## src/rtl/if_fetch_unit_pkg.sv

```systemverilog
`default_nettype none
// +--------------------------------------------------------------------+
// | if_fetch_unit_pkg: shared state encoding and constants for fetch.  |
// | Rev 1.0                                                            |
// +--------------------------------------------------------------------+
package if_fetch_unit_pkg;

  typedef enum logic [1:0] {
    ST_RST   = 2'd0,
    ST_FETCH = 2'd1,
    ST_HOLD  = 2'd2
  } fetch_state_e;

  localparam logic [31:0] NOP            = 32'h0000_0000;
  localparam logic [31:0] RESET_PC_DEF   = 32'h0000_0000;
  localparam logic [31:0] EXC_VECTOR_DEF = 32'h8000_0004;

  function automatic logic [31:0] word_align(input logic [31:0] a);
    return a & ~32'h0000_0003;
  endfunction

endpackage
`default_nettype wire

```

## src/rtl/if_next_pc.sv

```systemverilog
`default_nettype none
// +--------------------------------------------------------------------+
// | if_next_pc: redirect-priority mux (exc > branch > jump) and PC+4.  |
// | exc path present only when IF_EXC_VECTOR_EN is defined.           |
// | Rev 1.0                                                            |
// +--------------------------------------------------------------------+
module if_next_pc
  import if_fetch_unit_pkg::*;
(
  input  logic [31:0] pc,
`ifdef IF_EXC_VECTOR_EN
  input  logic        exc,
  input  logic [31:0] exc_vector,
`endif
  input  logic        branch_taken,
  input  logic [31:0] branch_target,
  input  logic        jump,
  input  logic [31:0] jump_target,
  output logic        redirect,
  output logic [31:0] redirect_pc,
  output logic [31:0] seq_pc
);

  assign seq_pc = word_align(pc) + 32'd4;

  // Later assignments override earlier ones, giving the priority order.
  always_comb begin
    redirect    = 1'b0;
    redirect_pc = NOP;
    if (jump) begin
      redirect    = 1'b1;
      redirect_pc = word_align(jump_target);
    end
    if (branch_taken) begin
      redirect    = 1'b1;
      redirect_pc = word_align(branch_target);
    end
`ifdef IF_EXC_VECTOR_EN
    if (exc) begin
      redirect    = 1'b1;
      redirect_pc = word_align(exc_vector);
    end
`endif
  end

endmodule
`default_nettype wire

```

## src/rtl/if_fetch_unit.sv

```systemverilog
`default_nettype none
// +--------------------------------------------------------------------+
// | if_fetch_unit: instruction fetch FSM (RST/FETCH/HOLD) with redirect |
// | handling across memory wait states. Macro: IF_EXC_VECTOR_EN.       |
// | Rev 1.0                                                            |
// +--------------------------------------------------------------------+
module if_fetch_unit
  import if_fetch_unit_pkg::*;
#(
  parameter logic [31:0] RESET_PC   = RESET_PC_DEF,
  parameter logic [31:0] EXC_VECTOR = EXC_VECTOR_DEF
) (
  input  logic        clk,
  input  logic        reset,
  input  logic        pc_write,
  input  logic        branch_taken,
  input  logic [31:0] branch_target,
  input  logic        jump,
  input  logic [31:0] jump_target,
  input  logic        exc,
  output logic        imem_req,
  output logic [31:0] imem_addr,
  input  logic        imem_ready,
  input  logic [31:0] imem_rdata,
  output logic [31:0] IF_Inst,
  output logic [31:0] IF_PC_Plus4,
  output logic        fetch_busy
);

  fetch_state_e state_q, state_d;
  logic [31:0]  pc_q, pc_d;
  logic         pend_q, pend_d;
  logic [31:0]  pend_tgt_q, pend_tgt_d;
  logic [31:0]  inst_q, inst_d;
  logic [31:0]  if_inst_q, if_inst_d;
  logic [31:0]  if_pc_plus4_q, if_pc_plus4_d;
  logic         imem_req_q, imem_req_d;
  logic         fetch_busy_q, fetch_busy_d;

  logic         redirect;
  logic [31:0]  redirect_pc;
  logic [31:0]  seq_pc;

`ifndef IF_EXC_VECTOR_EN
  logic [32:0]  unused_exc;
  assign unused_exc = {exc, EXC_VECTOR};
`endif

  if_next_pc u_next_pc (
    .pc            (pc_q),
`ifdef IF_EXC_VECTOR_EN
    .exc           (exc),
    .exc_vector    (EXC_VECTOR),
`endif
    .branch_taken  (branch_taken),
    .branch_target (branch_target),
    .jump          (jump),
    .jump_target   (jump_target),
    .redirect      (redirect),
    .redirect_pc   (redirect_pc),
    .seq_pc        (seq_pc)
  );

  always_comb begin
    state_d    = state_q;
    pc_d       = pc_q;
    pend_d     = pend_q;
    pend_tgt_d = pend_tgt_q;
    inst_d     = inst_q;
    case (state_q)
      ST_RST: begin
        state_d = ST_FETCH;
        if (redirect) pc_d = redirect_pc;
      end
      ST_FETCH: begin
        // pc_q drives imem_addr, so it only moves once the response arrives.
        if (imem_ready) begin
          if (redirect) begin
            pc_d   = redirect_pc;
            pend_d = 1'b0;
          end else if (pend_q) begin
            pc_d   = pend_tgt_q;
            pend_d = 1'b0;
          end else begin
            inst_d  = imem_rdata;
            state_d = ST_HOLD;
          end
        end else if (redirect) begin
          pend_d     = 1'b1;
          pend_tgt_d = redirect_pc;
        end
      end
      ST_HOLD: begin
        if (redirect) begin
          pc_d    = redirect_pc;
          state_d = ST_FETCH;
        end else if (pc_write) begin
          pc_d    = seq_pc;
          state_d = ST_FETCH;
        end
      end
      default: state_d = ST_RST;
    endcase

    imem_req_d    = (state_d == ST_FETCH);
    fetch_busy_d  = (state_d != ST_HOLD);
    if_inst_d     = (state_d == ST_HOLD) ? inst_d : NOP;
    if_pc_plus4_d = (state_d == ST_HOLD) ? (pc_d + 32'd4) : 32'h0;
  end

  always_ff @(posedge clk) begin
    if (reset) begin
      state_q       <= ST_RST;
      pc_q          <= word_align(RESET_PC);
      pend_q        <= 1'b0;
      pend_tgt_q    <= 32'h0;
      inst_q        <= NOP;
      if_inst_q     <= NOP;
      if_pc_plus4_q <= 32'h0;
      imem_req_q    <= 1'b0;
      fetch_busy_q  <= 1'b1;
    end else begin
      state_q       <= state_d;
      pc_q          <= pc_d;
      pend_q        <= pend_d;
      pend_tgt_q    <= pend_tgt_d;
      inst_q        <= inst_d;
      if_inst_q     <= if_inst_d;
      if_pc_plus4_q <= if_pc_plus4_d;
      imem_req_q    <= imem_req_d;
      fetch_busy_q  <= fetch_busy_d;
    end
  end

  assign imem_req    = imem_req_q;
  assign imem_addr   = pc_q;
  assign IF_Inst     = if_inst_q;
  assign IF_PC_Plus4 = if_pc_plus4_q;
  assign fetch_busy  = fetch_busy_q;

endmodule
`default_nettype wire

```

## config.mk

```make
export PLATFORM = ihp-sg13g2
export DESIGN_NAME = if_fetch_unit
export DESIGN_NICKNAME = d
export VERILOG_FILES = /design/src/rtl/if_fetch_unit_pkg.sv /design/src/rtl/if_next_pc.sv /design/src/rtl/if_fetch_unit.sv
export SDC_FILE = /design/constraint.sdc
export NUM_CORES = 1
export LEC_CHECK = 0
export ABC_AREA = 0
export BUFFER_PORTS_ARGS = -buffer_cell sg13g2_buf_2
export CORE_AREA = 22 22 195 198
export CTS_BUF_LIST = sg13g2_buf_4 sg13g2_buf_8
export CTS_CLUSTER_SIZE = 5
export DETAILED_ROUTE_END_ITERATION = 7
export DIE_AREA = 0 0 217 220
export PLACE_DENSITY = 0.79
export REMOVE_ABC_BUFFERS = 1
export SLEW_MARGIN = 20
export SYNTH_ARGS = -nofsm -noshare
export SYNTH_HDL_FRONTEND = slang
export SYNTH_SLANG_ARGS = --single-unit
```

## constraint.sdc

```tcl
create_clock -name clk -period 2.06 [get_ports clk]
set_clock_uncertainty 0.05 [all_clocks]
set_input_delay 0.206 -clock clk [delete_from_list [all_inputs] [get_ports clk]]
set_output_delay 0.206 -clock clk [all_outputs]
set_load 0.01 [all_outputs]
```

* Word level (Yosys, flattened, before mapping)
Cells that the tools add are included.
** Word-level totals
- Input port bits :: 103
- Output and inout port bits :: 98
- Word-level logic and storage cells :: 46
- Bits in registers :: 165
** Operators by class
- Muxes and demuxes :: 23
- Equality and inequality tests :: 5
- Bitwise gates (word level) :: 2
- Reduce and logical (&&, ||, !) cells :: 5
- Add/sub/neg operators :: 2
** Operator list (count)
- 2-to-1 mux 32 bit :: 12
- case mux 32 bit (3 select lines) :: 1
- adder 32 x 3 -> 32 bit, second input constant :: 2
- 2-to-1 mux 2 bit :: 5
- case mux 2 bit (3 select lines) :: 1
- equality test 2 x 1 -> 1 bit, second input constant :: 2
- equality test 2 bit, second input constant :: 2
- 2-to-1 mux 1 bit :: 4
- AND reduction 3 bit :: 1
- logical NOT 2 bit :: 1
- inequality test 2 bit, second input constant :: 1
- inverter 1 bit :: 2
- AND reduction 2 bit :: 1
- nonzero test 2 bit :: 1
- OR reduction 2 bit :: 1

* Logic depth before layout (Yosys ltp)
Gate-level depths: netlist of run 1.
- Depth after elaboration :: 8
- Mapped depth :: 15

* By module
Synthesis of run 1 repeated with hierarchy kept, for this count alone.
** Unflattened totals
- Cell total of the unflattened synthesis :: 995
- Area total of the unflattened synthesis :: 16004.7 um^2
** By module, submodules not included
- if_fetch_unit :: cells each 831, sequential area each 8034.2 um^2, times used 1, area an instance 14314.8 um^2
- if_next_pc :: cells each 164, sequential area each 0.0 um^2, times used 1, area an instance 1689.9 um^2

* Least setup slack after synthesis of run 1
No wires, ideal clock.
- Kind :: register to register
- From :: reg pc_q[10], in the netlist imem_addr[10]
- To :: reg if_pc_plus4_q[30], in the netlist IF_PC_Plus4[30]
- Data arrival time :: 1940 ps
- Stages on the path, launching flop included :: 14
- Path slack :: -68 ps
- Setup time :: 138 ps
- Path buffers :: 4
- Path through :: dfrbpq_1 -> buf_2 -> nand4_1 -> buf_4 -> or4_1 -> buf_1 -> nor4_2 -> xor2_1 -> a221oi_1 -> or4_1 -> nor4_2 -> buf_8 -> nand3b_1 -> a221oi_1
** On the way
- Word-level cells in the longest chain between the ends :: 5
- Elaborated cells between the ends (all ways) :: 9
- Those cells by class :: add/sub: 2; mux: 7
** RTL lines
- start, declared :: line if_fetch_unit.sv:31 : logic [31:0] pc_q, pc_d;
- start signal, assigned :: line if_fetch_unit.sv:114 : pc_q <= word_align(RESET_PC);
- start signal, assigned :: line if_fetch_unit.sv:124 : pc_q <= pc_d;
- adder 32 x 3 -> 32 bit / 2-to-1 mux 32 bit (equally long branches) :: line if_next_pc.sv:24, if_fetch_unit.sv:81
- 2-to-1 mux 32 bit, on equally long branches :: line if_fetch_unit.sv:97, if_fetch_unit.sv:78
- 2-to-1 mux 32 bit, on equally long branches :: line if_fetch_unit.sv:94, if_fetch_unit.sv:77
- case mux 32 bit (3 select lines) (*) :: line if_fetch_unit.sv:70 : case (state_q)
- adder 32 x 3 -> 32 bit (*) :: line if_fetch_unit.sv:108 : if_pc_plus4_d = (state_d == ST_HOLD) ? (pc_d + 32'd4) : 32'h0;
- end signal, assigned :: line if_fetch_unit.sv:129 : if_pc_plus4_q <= if_pc_plus4_d;
- end, declared :: line if_fetch_unit.sv:36 : logic [31:0] if_pc_plus4_q, if_pc_plus4_d;
Every way passes the cells marked *; elsewhere a longest branch is shown, timed or not.
A chain may end at the register's enable or synchronous reset.

* Final worst setup path of run 1
- From :: reg pc_q[6], in the netlist imem_addr[6]
- To :: reg if_pc_plus4_q[26], in the netlist IF_PC_Plus4[26]
Same word-level chain as after synthesis.

==> key figures, run 1 <==
Status
  – Outcome: finished, violations left
  – Failing checks: fanout limit, setup timing

Die
  – Die area: 47700 µm²
  – Core ar.: 30000 µm²
  – Cell Rows: 46
  – Die width: 217 µm
  – Well Taps: 0
  – # IOs: 201
  – Die H: 220 µm
  – Initial Utilization: 0.497

Setup path
  – Slowest CP cell: dfrbpq_2
  – Worst Path Required: 2.16 ns
  – Worst r2r src: imem_addr[6]
  – CP Capture Type: register
  – CP max FO: 6
  – Top cell by count, worst path: buf_2
  – Worst EP arrival: 2.25 ns
  – Setup crit start kind: register
  – Cell chain of the critical path: nand4_1 > buf_4 > buf_8 > nor2_2 > buf_2 > a21oi_1 > o21ai_1 > nand3_1 > or3_1 > nor4_2 > buf_2 > buf_1 > nand2_2 > a221oi_1
  – Worst stage delay on the critical path: 0.20 ns
  – Critical path class: register to register
  – CP startpoint: imem_addr[6]

Detailed routing
  – Residual DRC: 0
  – WL final: 37000 µm
  – Post-route ant nets: 0
  – DRT Pass-1 Iters: 4
  – Routed vias: 8091
  – DR iter-0 viols: 460
  – WL/cell: 24.6 µm
  – Via density: 5.37

Timing
  – Period minus WS final: 2.15 ns
  – Final Cycle Share: 1.04
  – Slew Limit Fails: 0
  – RSZ-0062 raised after global routing: true
  – Worst-margin pin slew: 0.321 ns
  – Max-fanout violation count: 1
  – Setup TNS: -0.346 ns
  – Setup violations, final: 7
  – Fmax: 0.465 GHz
  – Hold Slack: 0.0363 ns
  – Fin. Hold Viols: 0
  – Final worst slack: -0.0901 ns
  – Normalized max-slew margin: 0.872

Place
  – GPL Wtd Cong: 0.578
  – Placed Cells: 1419
  – Pre-CTS WS: -0.142 ns
  – Detail Placement HPWL: 29300 µm
  – Placed cell area: 19000 µm²
  – IO Port Bufs: 195

GRT
  – Largest net degree at the start of global routing: 17
  – First-pass GRT wire length: 54900 µm
  – Gr usage total: 0.100
  – Initial antenna violation count: 0
  – Vias in the first global route: 8192
  – Remaining Overflow, GRT: 0

Synth
  – Yosys Warn Count: 1
  – Avg Inst Size Synth: 16.5 µm²
  – Commonest cells post-synth: 162 x dfrbpq_1, 113 x nor2_1, 100 x nand2_1
  – Mapped Cells: 907
  – Count leader, synth: dfrbpq_1
  – Area contributors post-synth: dfrbpq_1 53%, nor2_1 5.5%, nand2_1 4.9%
  – Synth area leader: dfrbpq_1
  – Seq/Total Area, Yosys: 0.531
  – Post-synth top flop: dfrbpq_1
  – FF+latch count, synth: 162
  – Mapped cell area: 14900 µm²
  – Yosys cell types: 35
  – Share of the synthesized area in the top cell type: 0.531

Layout
  – Fin cells: 1507
  – # diodes: 0
  – Final Util: 0.689
  – Post-layout net count: 1610
  – Final instance area: 20700 µm²
  – Area delta synth->final: 38.6%
  – Share of cells above drive strength 1: 0.221
  – Total of fill cells in the finished design: 1467

Clocking
  – Num CTS Buffers: 49
  – Root buf cell: buf_8
  – Clock sink count: 162
  – Worst-path clk slew: 0.03 ns
  – CTS max path bufs: 3
  – H-tree depth: 5
  – Worst-skew pair later-pin latency: 0.30 ns
  – CTS tree: built

Pwr
  – Power Total: 7.74 mW
  – Pwr dens: 374 nW/µm²
  – Leakage: 706 nW
  – Worst vdd ir: 0.00509 V

Worst hold path
  – Hold Path Class: input port to register
  – Hold Startpoint: imem_rdata[27]

Run
  – Max-Cap Viols: 0
==> power breakdown <==
part,switching [mW],internal [mW],total [mW]
registers,0.0376,4.37,4.41
clock network,0.952,1.74,2.69
logic,0.373,0.264,0.637
==> registers in the layout, summed over array words and instances (netlist names) <==
signal       flops
IF_PC_Plus4     32
pend_tgt_q      30
pend_q           1
imem_req         1
IF_Inst         32
inst_q          32
fetch_busy       1
imem_addr       32
state_q          1
==> placed cells by master (no fill, tap or decap), types with 30 or more instances in the layout <==
cell type | Yosys | routed
a21oi_1 | 69 | 69
a22oi_1 | 30 | 30
and2_1 | 34 | 34
buf_1 | 50 | 225
buf_2 | 16 | 225
buf_8 | 2 | 54
dfrbpq_1 | 162 | 156
nand2_1 | 100 | 97
nor2_1 | 113 | 108
nor2b_1 | 48 | 47
nor3_1 | 42 | 33
o21ai_1 | 34 | 34
tiehi | 1 | 162
==> critical path: cells and delay by family (launching register included) <==
kind	cells	cell delay, ns
flops	1	0.20
simple gates	6	0.81
compound gates	3	0.39
buf+inv	5	0.54
==> what timing repair did <==
action | CTS | global route
gates cloned | 0 | 0
endpoints found under the setup margin | 16 | 21
pin swaps | 13 | 20
setup buffers | 23 | 18
resized for setup | 16 | 32
hold buffers | 0 | 0
==> metal layers <==
| layer | routed length, µm | part of all wire | vias to the layer above | GRT usage |
|---|---|---|---|---|
| Metal4 | 1780 | 0.048 | 2 | 0.00300 |
| Metal3 | 16100 | 0.44 | 265 | 0.159 |
| Metal2 | 19100 | 0.52 | 3521 | 0.249 |
| Metal5 | 19 | 0.00051 | - | 0 |
| Metal1 | - | - | 4303 | - |
==> cell families after synthesis <==
| group | synth area share |
|---|---|
| buf+inv | 0.0574 |
| compound gates | 0.121 |
| simple gates | 0.270 |
| flops | 0.531 |
| mux | 0.00243 |
| other cells | 0.000486 |
| xor+xnor | 0.0175 |
==> worst paths after layout <==
check / end / slack, ns / cells after the start
worst min-delay path: inst_q[27] / 0.04 / 3
worst max-delay path: IF_PC_Plus4[26] / -0.09 / 14
worst min register to register: imem_addr[0] / 0.23 / 1
worst max register to register: IF_PC_Plus4[26] / -0.09 / 14
==> layout make-up <==
class                      instances  area (µm²)  area share
multi-input combinational        646        6330       0.306
timing repair buffer             468        3980       0.192
inverter                          18        98.0     0.00473
clock buffer                      49        1160      0.0558
clock inverter                     2        10.9    0.000526
sequential                       162        7950       0.384
tie                              162        1180      0.0568
Power figures use the tool's default switching activity.
==> run 2: changes to the inputs <==
--- a/config.mk
+++ b/config.mk
@@ -5,14 +5,15 @@
 export SDC_FILE = /design/constraint.sdc
 export NUM_CORES = 1
 export LEC_CHECK = 0
-export ABC_AREA = 0
+export ABC_AREA = 1
 export BUFFER_PORTS_ARGS = -buffer_cell sg13g2_buf_2
-export CORE_AREA = 22 22 195 198
+export CORE_AREA = 22 22 194 197
 export CTS_BUF_LIST = sg13g2_buf_4 sg13g2_buf_8
 export CTS_CLUSTER_SIZE = 5
 export DETAILED_ROUTE_END_ITERATION = 7
-export DIE_AREA = 0 0 217 220
-export PLACE_DENSITY = 0.79
+export DIE_AREA = 0 0 216 219
+export MAX_ROUTING_LAYER = Metal4
+export PLACE_DENSITY = 0.78
 export REMOVE_ABC_BUFFERS = 1
 export SLEW_MARGIN = 20
 export SYNTH_ARGS = -nofsm -noshare
==> run 2 against run 1 <==
Net effect:
- combinational power increased by 4.1%
- the run still ends with fanout limit, setup timing unresolved
- flip-flop and latch count unchanged
- highest routed layer is now Metal4
- largest cell class unchanged
- global-route usage increased by 4.4 points
==> key figures, run 2 <==
Status
  – Outcome: finished, violations left
  – Failing checks: fanout limit, setup timing

Synth
  – Avg Inst Size Synth: 15.2 µm²
  – Yosys Warn Count: 1
  – Mapped cell area: 14500 µm²
  – Count leader, synth: dfrbpq_1
  – Yosys cell types: 29
  – Post-synth top flop: dfrbpq_1
  – Synth area leader: dfrbpq_1
  – Mapped Cells: 954
  – Commonest cells post-synth: 162 x dfrbpq_1, 154 x nor2_1, 116 x nand2_1
  – FF+latch count, synth: 162
  – Share of the synthesized area in the top cell type: 0.546
  – Area contributors post-synth: dfrbpq_1 55%, nor2_1 7.7%, nand2_1 5.8%
  – Seq/Total Area, Yosys: 0.546

GRT
  – Initial antenna violation count: 0
  – Vias in the first global route: 8432
  – Largest net degree at the start of global routing: 17
  – Gr usage total: 0.144
  – First-pass GRT wire length: 56800 µm
  – Remaining Overflow, GRT: 0

Detailed routing
  – Via density: 5.22
  – DRT Pass-1 Iters: 5
  – WL final: 37300 µm
  – Post-route ant nets: 0
  – DR iter-0 viols: 507
  – WL/cell: 22.9 µm
  – Residual DRC: 0
  – Routed vias: 8487

Layout
  – Share of cells above drive strength 1: 0.226
  – Commonest non-fill, non-tap cell in the layout: buf_1
  – Fin cells: 1625
  – # diodes: 0
  – Post-layout net count: 1728
  – Area delta synth->final: 44.2%
  – Commonest non-fill, non-tap cells in the layout: 278 x buf_1, 227 x buf_2, 162 x tiehi

Pwr
  – Switching power summed over all nets: 1.37 mW
  – Cell-internal power: 6.40 mW
  – Pwr dens: 370 nW/µm²
  – Net Sw Frac: 0.177
  – Worst vdd ir: 0.0112 V
  – Seq pwr share: 0.571
  – Comb power frac: 0.085
  – Power Total: 7.77 mW
  – Clk pwr share: 0.344
  – Leakage: 671 nW

Timing
  – Normalized max-slew margin: 0.899
  – Slew Limit Fails: 0
  – Period minus WS final: 2.51 ns
  – Final Cycle Share: 1.22
  – Final worst slack: -0.452 ns
  – Max-fanout violation count: 1
  – RSZ-0062 raised after global routing: true
  – Fmax: 0.398 GHz
  – Fin. Hold Viols: 0
  – Hold Slack: 0.0266 ns
  – Worst-margin pin slew: 0.254 ns
  – Setup violations, final: 22

Die
  – Die area: 47300 µm²
  – Core ar.: 29900 µm²
  – Cell Rows: 46
  – Initial Utilization: 0.487
  – # IOs: 201
  – Well Taps: 0
  – Die width: 216 µm
  – Die H: 219 µm

Setup path
  – Setup crit start kind: register
  – CP max FO: 7
  – CP Capture Type: register
  – Critical path class: register to register
  – Worst Path Required: 2.20 ns
  – Worst EP arrival: 2.65 ns

Clocking
  – Root buf cell: buf_8
  – Num CTS Buffers: 49
  – CTS tree: built
  – H-tree depth: 5
  – Worst-skew pair later-pin latency: 0.30 ns
  – Clock sink count: 162
  – CTS max path bufs: 3
  – Worst-path clk slew: 0.03 ns

Worst hold path
  – Hold Path Class: input port to register

Place
  – GPL Wtd Cong: 0.689
  – Placed Cells: 1528
  – IO Port Bufs: 195
  – Detail Placement HPWL: 29400 µm

Run
  – Max-Cap Viols: 0
## run 2: cell count changes after synthesis, sizes merged, moves of 14 or more
cell    previous run  this run
o21ai             34        82
nor2             114       160
nor2b             49        21
buf               80        54
nand2b             6        27
nand3             20        43
inv               18        85
nor4              18         4
nand2            100       119
and2              34         5
## run 2: power by group through the flow
| stage | sequential [mW] | combinational (mW) | clock (mW) |
|---|---|---|---|
| after detailed placement | 4.47 | 0.614 | 0 |
| after floorplan | 4.47 | 0.278 | 0 |
| after global routing | 4.44 | 0.737 | 2.86 |
| final | 4.43 | 0.663 | 2.67 |
| after global placement | 4.46 | 0.600 | 0 |
| after CTS | 4.43 | 0.634 | 2.71 |
## run 2: final cells by class
class                   instances  area (µm²)
clock buffers                  49        1160
multi-input cells             652        5970
repair buffers                513        4230
tie cells                     162        1180
inverters                      85         492
flip-flops and latches        162        7940
clock inverters                 2        10.9
fillers                      1487        8910
## run 2: metrics by stage
step                 util  area, µm²  setup TNS, ns  setup WS [ns]
CTS                 0.691      20700          -4.55         -0.396
finish              0.702      21000          -4.93         -0.452
floorplan               -      15300         -81.18          -1.24
global route        0.702      21000          -8.86         -0.600
global placement    0.638      19100          -5.87         -0.400
detailed placement  0.638      19100          -7.83         -0.534
## run 2: worst paths after layout
check / startpoint / end / slack (ns) / cells past startpoint
min: reset / imem_addr[16] / 0.03 / 2
min reg2reg: pend_tgt_q[5] / pend_tgt_q[5] / 0.24 / 2
max reg2reg: state_q[1] / IF_PC_Plus4[29] / -0.45 / 18
max: state_q[1] / IF_PC_Plus4[29] / -0.45 / 18
## run 2: repair_timing
action | CTS | global route
gates resized for setup | 42 | 56
endpoints found under the hold margin | 0 | 0
setup buffers | 37 | 20
endpoints found under the setup margin | 24 | 81
hold buffers | 0 | 0
pin swaps | 26 | 28
## run 2: kinds of logic (layout without fill, tap and decap cells)
family / count (synthesis) / in the layout / synth area share
AO/OA/AOI/OAI: 209 / 209 / 0.141
XOR/XNOR: 3 / 3 / 0.00299
buffers and inverters: 139 / 649 / 0.0620
flip-flops: 162 / 162 / 0.546
other: 1 / 162 / 0.000499
AND/OR/NAND/NOR: 440 / 440 / 0.247
## run 2: worst max-delay path, stage by stage, from the launching register on
cell and delay [ns]:
dfrbpq_2 0.21, inv_4 0.04, nand3_1 0.15, nor2_2 0.16, buf_1 0.10, buf_2 0.14
a221oi_1 0.13, nand2_1 0.08, nand4_1 0.19, nor3_2 0.14, nand4_1 0.15, buf_2 0.11
nor3_2 0.11, nand4_1 0.11, buf_2 0.12, nor3_2 0.16, buf_2 0.12, nor2_2 0.03
nor2b_2 0.09
## run 2: metal layers
metal | share of wire | up-vias | GRT usage | wire length (µm)
Metal5 | 0 | - | - | 0
Metal4 | 0.047 | 0 | 0.000849 | 1760
Metal3 | 0.40 | 313 | 0.149 | 15000
Metal2 | 0.55 | 3675 | 0.279 | 20500
Metal1 | - | 4499 | - | -
==> run 3: changes to the inputs <==
--- a/config.mk
+++ b/config.mk
@@ -7,15 +7,17 @@
 export LEC_CHECK = 0
 export ABC_AREA = 1
 export BUFFER_PORTS_ARGS = -buffer_cell sg13g2_buf_2
-export CORE_AREA = 22 22 194 197
+export CORE_AREA = 22 22 195 198
 export CTS_BUF_LIST = sg13g2_buf_4 sg13g2_buf_8
 export CTS_CLUSTER_SIZE = 5
 export DETAILED_ROUTE_END_ITERATION = 7
-export DIE_AREA = 0 0 216 219
+export DIE_AREA = 0 0 217 220
+export GPL_TIMING_DRIVEN = 0
 export MAX_ROUTING_LAYER = Metal4
-export PLACE_DENSITY = 0.78
+export PLACE_DENSITY = 0.79
 export REMOVE_ABC_BUFFERS = 1
 export SLEW_MARGIN = 20
 export SYNTH_ARGS = -nofsm -noshare
 export SYNTH_HDL_FRONTEND = slang
+export SYNTH_HIERARCHICAL = 1
 export SYNTH_SLANG_ARGS = --single-unit
==> run 3 against run 2 <==
Net effect:
- critical path depth grew 12
- hold slack gained 0.059 ns
- synthesized cell count increased by 5.5%
- register-to-register slack lost 0.51 ns
- maximum frequency fell by 17%
- highest routed layer unchanged
- worst setup slack got worse by 0.52 ns
- the run still ends with fanout limit, setup timing unresolved
- critical path type is now input port to register
- critical endpoint is now IF_PC_Plus4[30]
==> key figures, run 3 <==
Status
  – Outcome: finished, violations left
  – Failing checks: fanout limit, setup timing

Worst hold path
  – Hold Path Class: input port to register
  – WHS Endpoint: IF_Inst[0]
  – Hold Startpoint: imem_rdata[0]
  – WHS Path Cells: 3

Clocking
  – H-tree depth: 5
  – Root buf cell: buf_8
  – Worst-path clk slew: 0.03 ns
  – CTS max path bufs: 3
  – Worst-skew pair later-pin latency: 0.31 ns
  – CTS tree: built
  – Num CTS Buffers: 49
  – Clock sink count: 164

Pwr
  – Pwr dens: 370 nW/µm²
  – Power Total: 7.94 mW
  – Worst vdd ir: 0.0105 V
  – Leakage: 686 nW

Place
  – Pre-CTS WS: -2.81 ns
  – GPL Wtd Cong: 0.688
  – Placed cell area: 18100 µm²
  – Placed Cells: 1392
  – IO Port Bufs: 195
  – Detail Placement HPWL: 29100 µm

Setup path
  – Worst r2r src: state_q[0]
  – Worst Path Required: 2.19 ns
  – CP max FO: 5
  – CP delay by family, top: simple AND/OR/NAND/NOR gates
  – Worst EP arrival: 3.16 ns
  – Worst stage delay on the critical path: 0.18 ns
  – Reg-to-reg setup timing slack: -0.96 ns
  – Top cell by count, worst path: nor3_2
  – Critical path class: input port to register
  – CP Capture Type: register
  – Slowest CP cell: nand4_1
  – FF-to-FF End: IF_PC_Plus4[30]
  – Setup crit start kind: input port
  – Cell depth of the worst flop-to-flop path: 25
  – Buf+Inv Stages, Crit Path: 12

Detailed routing
  – WL/cell: 27.2 µm
  – Post-route ant nets: 0
  – Residual DRC: 0
  – DR iter-0 viols: 696
  – Via density: 5.64
  – WL final: 43600 µm
  – DRT Pass-1 Iters: 5
  – Routed vias: 9047

Layout
  – # diodes: 0
  – Fin cells: 1603
  – Commonest non-fill, non-tap cell in the layout: buf_2
  – Final instance area: 21500 µm²
  – Post-layout net count: 1704
  – FF/Latch Area: 8050 µm²
  – Total of fill cells in the finished design: 1412
  – Commonest non-fill, non-tap cells in the layout: 226 x buf_2, 179 x buf_1, 164 x tiehi
  – Share of cells above drive strength 1: 0.258
  – Multi-input gate area: 6060 µm²
  – Area delta synth->final: 42.7%

GRT
  – Gr usage total: 0.172
  – First-pass GRT wire length: 66000 µm
  – Vias in the first global route: 8982
  – Grt peak-use layer: Metal2
  – Remaining Overflow, GRT: 0
  – Initial antenna violation count: 0
  – Metal3 Use GR: 0.159
  – GR Util Metal2: 0.334
  – Largest net degree at the start of global routing: 17
  – Metal4 Resource Use GR: 0.0256

Synth
  – Yosys cell types: 30
  – Mapped Cells: 1006
  – Seq/Total Area, Yosys: 0.535
  – Share of the synthesized area in the top cell type: 0.535
  – Avg Inst Size Synth: 14.9 µm²
  – Mapped cell area: 15000 µm²
  – FF+latch count, synth: 164
  – Synth area leader: dfrbpq_1
  – Post-synth top flop: dfrbpq_1
  – Yosys Warn Count: 4
  – Count leader, synth: dfrbpq_1
  – Commonest cells post-synth: 164 x dfrbpq_1, 140 x nor2_1, 138 x o21ai_1
  – Area contributors post-synth: dfrbpq_1 53%, o21ai_1 8.3%, nor2_1 6.8%

Timing
  – Period minus WS final: 3.03 ns
  – Max-fanout violation count: 1
  – Fin. Hold Viols: 0
  – Final worst slack: -0.972 ns
  – Final Cycle Share: 1.47
  – Setup violations, final: 34
  – Slew Limit Fails: 0
  – Fmax: 0.330 GHz
  – Worst-margin pin slew: 0.430 ns
  – Normalized max-slew margin: 0.829
  – Setup TNS: -17.04 ns
  – RSZ-0062 raised after global routing: true

Die
  – Well Taps: 0
  – Cell Rows: 46
  – Initial Utilization: 0.500
  – Die area: 47700 µm²
  – # IOs: 201
  – Die H: 220 µm
  – Die width: 217 µm
  – Core ar.: 30000 µm²

Run
  – Max-Cap Viols: 0
run 3: cell types whose count changed after synthesis, sizes merged, moves of 9 or more:
cell    change
nand2      +11
a22oi      -18
nor2       -13
nand3      -22
inv        +46
nand2b      +9
nor3       -14
a21oi      -16
o21ai      +56
run 3: final cells by class:
| class | instances | area share |
|---|---|---|
| Inverter | 131 | 0.0362 |
| Timing Repair Buffer | 436 | 0.194 |
| Sequential cell | 164 | 0.375 |
| Tie cell | 168 | 0.0568 |
| Multi-Input combinational cell | 651 | 0.283 |
| Clock buffer | 49 | 0.0539 |
| Clock inverter | 4 | 0.00101 |
run 3: what timing repair did:
item,4_1_cts,5_1_grt
resized for setup,134,52
hold buffers,0,0
pin swaps,54,41
setup buffers,259,44
setup endpoints to repair,131,56
run 3: worst max path at each step:
stage	from	endpoint	slack, ns	cells after the start
after floorplan	branch_taken	IF_PC_Plus4[31]	-1.50	22
after global placement	branch_taken	IF_PC_Plus4[8]	-3.65	10
final	branch_taken	IF_PC_Plus4[30]	-0.97	30
after detailed placement	branch_taken	IF_PC_Plus4[30]	-2.81	28
after global routing	state_q[0]	IF_PC_Plus4[30]	-1.17	25
after CTS	branch_taken	IF_PC_Plus4[30]	-0.86	27
run 3: per-stage QoR:
step                      hold WS, ns   util
after global routing           0.0624  0.714
after global placement          0.229  0.583
after detailed placement        0.229  0.603
after floorplan                 0.209      -
final                          0.0858  0.714
after CTS                      0.0637  0.721
run 3: per-layer routing:
layer / routed length (µm) / part of all wire
Metal2: 22700 / 0.52
Metal3: 16500 / 0.38
Metal4: 4450 / 0.10
Metal5: 0 / 0
run 3: worst min-delay path, delay by kind of cell:
family | cells | cell delay (ns)
buffers and inverters | 1 | 0.06
AOI/OAI and AO/OA | 1 | 0.11
and+or+nand+nor | 1 | 0.03
run 3: logic make-up after synthesis:
group / share of synthesized area
buffers and inverters: 0.0803
DFF: 0.535
xor gates and xnor gates: 0.0155
and+or+nand+nor: 0.217
other: 0.000966
AOI/OAI and AO/OA: 0.151
run 3: power breakdown:
group	switching (mW)	internal [mW]
combinational	0.438	0.294
sequential	0.0437	4.45
clock	0.975	1.75
